**src/rtl/cpu_ctrl_pkg.sv**
```systemverilog
// Shared definitions for the CPU control sequencer: opcodes, ALU codes, state encoding.
// The optional memory-wait timeout is enabled with the CPU_CTRL_TIMEOUT_EN macro.
package cpu_ctrl_pkg;

   localparam logic [3:0] OP_NOP   = 4'h0;
   localparam logic [3:0] OP_LOAD  = 4'h1;
   localparam logic [3:0] OP_STORE = 4'h2;
   localparam logic [3:0] OP_ADD   = 4'h3;
   localparam logic [3:0] OP_SUB   = 4'h4;
   localparam logic [3:0] OP_AND   = 4'h5;
   localparam logic [3:0] OP_OR    = 4'h6;
   localparam logic [3:0] OP_JMP   = 4'h7;
   localparam logic [3:0] OP_JZ    = 4'h8;
   localparam logic [3:0] OP_HALT  = 4'hF;

   localparam logic [2:0] ALU_PASS = 3'd0;
   localparam logic [2:0] ALU_ADD  = 3'd1;
   localparam logic [2:0] ALU_SUB  = 3'd2;
   localparam logic [2:0] ALU_AND  = 3'd3;
   localparam logic [2:0] ALU_OR   = 3'd4;

   localparam int WAIT_CNT_W = 8;

   typedef enum logic [2:0] {
      ST_IDLE   = 3'd0,
      ST_FETCH  = 3'd1,
      ST_DECODE = 3'd2,
      ST_MEM_RD = 3'd3,
      ST_MEM_WR = 3'd4,
      ST_HALT   = 3'd5,
      ST_FAULT  = 3'd6
   } state_e;

   function automatic logic [2:0] alu_decode(input logic [3:0] op);
      logic [2:0] r;
      case (op)
         OP_ADD:  r = ALU_ADD;
         OP_SUB:  r = ALU_SUB;
         OP_AND:  r = ALU_AND;
         OP_OR:   r = ALU_OR;
         default: r = ALU_PASS;
      endcase
      return r;
   endfunction

   function automatic logic is_mem_read_op(input logic [3:0] op);
      return (op == OP_LOAD) || (op == OP_ADD) || (op == OP_SUB) ||
             (op == OP_AND)  || (op == OP_OR);
   endfunction

endpackage

```
**src/rtl/cpu_ctrl_wait_timer.sv**
```systemverilog
// Memory-wait counter with terminal compare; used only when CPU_CTRL_TIMEOUT_EN is defined.
// Counts consecutive cycles spent in a wait state without mem_ready.
module ctrl_wait_timer
   import cpu_ctrl_pkg::*;
#(
   parameter int TIMEOUT = 16
) (
   input  logic clk,
   input  logic reset,
   input  logic active_i,
   input  logic ready_i,
   output logic expire_o
);

   logic [WAIT_CNT_W-1:0] cnt_q, cnt_d;

   // Clearing whenever not waiting (or on completion) makes every wait-state entry start at 0.
   always_comb begin
      cnt_d = cnt_q;
      if (!active_i || ready_i) cnt_d = '0;
      else                      cnt_d = cnt_q + 8'd1;
   end

   always_ff @(posedge clk) begin
      if (reset) cnt_q <= '0;
      else       cnt_q <= cnt_d;
   end

   assign expire_o = active_i && !ready_i && (cnt_q == 8'(TIMEOUT - 1));

endmodule

```
**src/rtl/cpu_ctrl_seq.sv**
```systemverilog
// Multi-cycle fetch/decode/execute control sequencer driving datapath enables and memory handshake.
// Define CPU_CTRL_TIMEOUT_EN to add the bounded memory-wait timeout and the FAULT state.
module cpu_ctrl_seq
   import cpu_ctrl_pkg::*;
#(
   parameter int TIMEOUT = 16
) (
   input  logic       clk,
   input  logic       reset,
   input  logic       start,
   input  logic [3:0] opcode,
   input  logic       zero,
   input  logic       mem_ready,
   output logic       pc_en,
   output logic       pc_sel,
   output logic       ir_en,
   output logic       acc_en,
   output logic       addr_sel,
   output logic       mem_rd,
   output logic       mem_wr,
   output logic [2:0] alu_op,
   output logic       busy,
   output logic       halted,
   output logic       fault
);

   if (TIMEOUT < 2 || TIMEOUT > 255) begin : g_bad_timeout
      $error("cpu_ctrl_seq: TIMEOUT must be within 2..255");
   end

   state_e     state_q, state_d;
   logic [3:0] op_q, op_d;
   logic       timeout_w;

`ifdef CPU_CTRL_TIMEOUT_EN
   logic in_wait_w;
   assign in_wait_w = (state_q == ST_FETCH) || (state_q == ST_MEM_RD) || (state_q == ST_MEM_WR);

   ctrl_wait_timer #(.TIMEOUT(TIMEOUT)) u_wait_timer (
      .clk      (clk),
      .reset    (reset),
      .active_i (in_wait_w),
      .ready_i  (mem_ready),
      .expire_o (timeout_w)
   );
`else
   assign timeout_w = 1'b0;
`endif

   always_ff @(posedge clk) begin
      if (reset) begin
         state_q <= ST_IDLE;
         op_q    <= OP_NOP;
      end else begin
         state_q <= state_d;
         op_q    <= op_d;
      end
   end

   always_comb begin
      state_d = state_q;
      op_d    = op_q;
      case (state_q)
         ST_IDLE:   if (start) state_d = ST_FETCH;
         ST_FETCH: begin
            if (mem_ready)      state_d = ST_DECODE;
            else if (timeout_w) state_d = ST_FAULT;
         end
         ST_DECODE: begin
            op_d = opcode;
            if (opcode == OP_HALT)          state_d = ST_HALT;
            else if (is_mem_read_op(opcode)) state_d = ST_MEM_RD;
            else if (opcode == OP_STORE)    state_d = ST_MEM_WR;
            else                            state_d = ST_FETCH;
         end
         ST_MEM_RD, ST_MEM_WR: begin
            if (mem_ready)      state_d = ST_FETCH;
            else if (timeout_w) state_d = ST_FAULT;
         end
         ST_HALT:   state_d = ST_HALT;
         ST_FAULT:  state_d = ST_FAULT;
         default:   state_d = ST_IDLE;
      endcase
   end

   // Requests are Moore on state; enables also qualify on inputs and are suppressed under reset.
   always_comb begin
      pc_en    = 1'b0;
      pc_sel   = 1'b0;
      ir_en    = 1'b0;
      acc_en   = 1'b0;
      addr_sel = 1'b0;
      mem_rd   = 1'b0;
      mem_wr   = 1'b0;
      alu_op   = ALU_PASS;
      busy     = 1'b0;
      halted   = 1'b0;
      fault    = 1'b0;
      case (state_q)
         ST_FETCH: begin
            busy   = 1'b1;
            mem_rd = 1'b1;
            ir_en  = mem_ready && !reset;
            pc_en  = mem_ready && !reset;
         end
         ST_DECODE: begin
            busy = 1'b1;
            if (!reset && ((opcode == OP_JMP) || ((opcode == OP_JZ) && zero))) begin
               pc_en  = 1'b1;
               pc_sel = 1'b1;
            end
         end
         ST_MEM_RD: begin
            busy     = 1'b1;
            mem_rd   = 1'b1;
            addr_sel = 1'b1;
            alu_op   = alu_decode(op_q);
            acc_en   = mem_ready && !reset;
         end
         ST_MEM_WR: begin
            busy     = 1'b1;
            mem_wr   = 1'b1;
            addr_sel = 1'b1;
         end
         ST_HALT:   halted = 1'b1;
`ifdef CPU_CTRL_TIMEOUT_EN
         ST_FAULT:  fault = 1'b1;
`endif
         default: ;
      endcase
   end

endmodule

```
**config.mk**
```make
export PLATFORM = asap7
export DESIGN_NAME = cpu_ctrl_seq
export DESIGN_NICKNAME = d
export VERILOG_FILES = /design/src/rtl/cpu_ctrl_pkg.sv /design/src/rtl/cpu_ctrl_wait_timer.sv /design/src/rtl/cpu_ctrl_seq.sv
export SDC_FILE = /design/constraint.sdc
export NUM_CORES = 1
export LEC_CHECK = 0
export ABC_AREA = 0
export BUFFER_PORTS_ARGS = -buffer_cell BUFx2_ASAP7_75t_R
export CELL_PAD_IN_SITES_DETAIL_PLACEMENT = 1
export CELL_PAD_IN_SITES_GLOBAL_PLACEMENT = 2
export CORE_MARGIN = 2
export CORE_UTILIZATION = 30
export CORNER = WC
export CTS_CLUSTER_SIZE = 8
export DETAILED_ROUTE_END_ITERATION = 10
export PLACE_DENSITY = 0.78
export SETUP_SLACK_MARGIN = 20.0
export SYNTH_ARGS = -nofsm -noshare
export SYNTH_HDL_FRONTEND = slang
export SYNTH_HIERARCHICAL = 1
export SYNTH_MINIMUM_KEEP_SIZE = 0
export SYNTH_SLANG_ARGS = --single-unit
```
**constraint.sdc**
```tcl
# times in ps, capacitances in fF
create_clock -name clk -period 390 [get_ports clk]
set_input_delay 78 -clock clk [delete_from_list [all_inputs] [get_ports clk]]
set_output_delay 78 -clock clk [all_outputs]
set_load 0.5 [all_outputs]
```
==> reports/results.tsv <==
metric	value	unit
outcome	finished with violations	
failing checks	negative setup slack	
async set-reset flop share out of synthesis	0	%
Die Width	9.44	µm
global route overflow	0	
hold path endpoint	state_q[2]	
core footprint	27.4	µm²
post-synthesis sequential area ratio	23.0	%
Num CTS Buffers	3	
fin worst setup slack	-10.8	ps
top post-synthesis cells by area	DFFHQNx1 (23%), BUFx6f (9.9%), AND4x1 (6.9%)	
final setup skew	3.83	ps
RSZ-0062 raised after global routing	yes	
Hold Path Class	in -> reg	
Synth top area share	23.0	%
Period minus WS final	401	ps
DR vias/cell	5.23	
Final Routed Wirelength	214	µm
Syn. warnings	32	
drt pass-1 iters	2	
first-pass GRT wire length	351	µm
Top delay family on crit path	flip-flops	
Final setup viols	3	
Synth area leader	DFFHQNx1	
Clk Tree Root Cell	BUFx2	
vias after detailed routing	738	
Syn Inst Count	76	
die area	89.0	µm²
synth unique cells	27	
Placer Congestion	0.476	
worst path bufs/invs	2	
Fin. Hold Viols	0	
reg-to-reg slack, setup	43	ps
CTS tree	built	
R2R Path Start	state_q[0]	
slew at the pin closest to its max-slew limit	82.7	ps
most frequent cell after synthesis	INVx1	
FP Rows	19	
CP max stage delay	98	ps
clock latency on the worst-skew pair	56	ps
Top cell by count, worst path	BUFx3	
Crit-path slowest cell	DFFHQNx1	
remaining antenna violation count	0	
largest net degree at the start of global routing	11	
Final Power	0.0467	mW
final worst-path cycle share	103	%
H-tree levels	1	
Synth Flop Type	DFFHQNx1	
CTS max path bufs	2	
CP Capture Type	output port	
Crit Path Category	reg -> out	
worst hold path cell count	3	
# diodes	0	
1st-iter DRT viols	14	
final core occ	43.0	%
worst-case reg-to-reg path depth	6	
Post-Syn Nets	85	
WL/cell	1.52	µm
WP data required	312	ps
Mean Syn Cell Area	0.117	µm²
Worst Min Path Start	reset	
total I/O pin count	22	
Residual DRC	0	
maximum operating frequency	2500	MHz
maximum VDD drop	0.00129	V
Syn-to-layout area delta	32.9	%
WP data arrival	323	ps
vias in the first global route	723	
Worst R2R End	op_q[0]	
synth cell count leaders	INVx1 (8), DFFHQNx1 (7), NAND2x1 (7)	
Clock Sinks	7	
Yosys reg bits	7	
Die Y	9.44	µm
relative slew slack	74.2	%
buffers added on ports	20	
max-cap violations	0	
CP Launch Type	flop	
Min Hold Slack	62.3	ps
Max FO, Critical Path	3	
clock transition at the registers of the reported paths	25	ps
power density cells	3960	mW/mm²
Starting Density	32.3	%
synthesized area	8.87	µm²
nets@finish	113	
share of cells above drive strength 1	56.3	%
gr usage total	3.14	%
fin. max-slew vios	0	
static leakage	169	nW
CP cell instances	BUFx3, AND4x1, OA21x2, OR2x2, BUFx3	
DP HPWL	171	µm
-- final cells by class --
type | count | area, µm²
inverter | 11 | 0.598
sequential | 7 | 2.04
multi-input combinational | 48 | 5.19
tie | 1 | 0.0437
tap | 38 | 1.11
fill | 197 | 15.6
clock buffer | 4 | 0.292
timing repair buffer | 32 | 2.51
-- worst max-delay path by stage --
stage,endpoint,start,cells after the start
floorplan,pc_en,state_q[0],4
global placement,op_q[1],state_q[2],5
detailed placement,op_q[2],state_q[2],5
CTS,pc_en,state_q[0],5
global route,pc_en,state_q[0],5
finish,pc_en,state_q[0],5
-- through the flow --
step | std cells | TNS, ps | instance area [µm²] | worst slack (ps)
detailed placement | 129 | 0 | 10.4 | 34.6
global route | 141 | -62.8 | 11.8 | -21.8
global placement | 129 | 0 | 10.4 | 32.8
finish | 141 | -22.4 | 11.8 | -10.8
floorplan | 76 | 0 | 8.86 | 57.8
CTS | 138 | -21.0 | 11.5 | -8.72
-- cell usage in the layout, fill, tap and decap left out, drive strengths merged --
master / instances
AND2: 1
AND3: 6
AND4: 7
AND5: 1
AO21: 3
BUF: 36
DFFHQN: 7
INV: 11
NAND2: 7
NOR2: 2
OA21: 4
OA211: 5
OAI21: 1
OR2: 2
OR3: 3
OR4: 4
TIELO: 1
XNOR2: 1
XOR2: 1
-- registers in the layout, summed over array words and instances, names as in the netlist --
signal / flops
op_q: 4
state_q: 3
-- routing by layer --
metal | vias up | wire length, µm | global-route usage, %
M7 | - | 0 | 0
M6 | 0 | 0 | 0
M5 | 0 | 14 | 2.22
M4 | 17 | 14 | 1.09
M3 | 37 | 103 | 6.10
M2 | 373 | 81 | 5.92
M1 | 311 | - | -
-- worst register-to-register path: stages, from the launching register on --
cell and delay [ps]:
DFFHQNx1 98, INVx4 20, BUFx2 33, BUFx2 36
OR3x2 76, NAND2x1 24, OA211x2 41
-- kinds of logic after synthesis --
| kind of cell | synth area share [%] |
|---|---|
| flops | 23.0 |
| other cells | 0.493 |
| xor+xnor | 3.62 |
| buf+inv | 21.4 |
| compound gates | 15.5 |
| simple gates | 36.0 |
-- repair_timing --
item / in CTS / in global routing
hold buffers: 0 / 0
pin swaps: 4 / 1
setup buffers: 5 / 3
hold endpoints to repair: 0 / 0
setup endpoints to repair: 11 / 12
gates resized for setup: 10 / 3
-- power breakdown --
| part | total (mW) | leakage [nW] | switching, mW | internal [mW] |
|---|---|---|---|---|
| registers | 0.0186 | 18.2 | 0.000801 | 0.0178 |
| clock network | 0.0144 | 3.77 | 0.00642 | 0.00802 |
| logic | 0.0136 | 147 | 0.00587 | 0.00761 |
| total | 0.0467 | 169 | 0.0131 | 0.0334 |
Power figures use the tool's default switching activity.
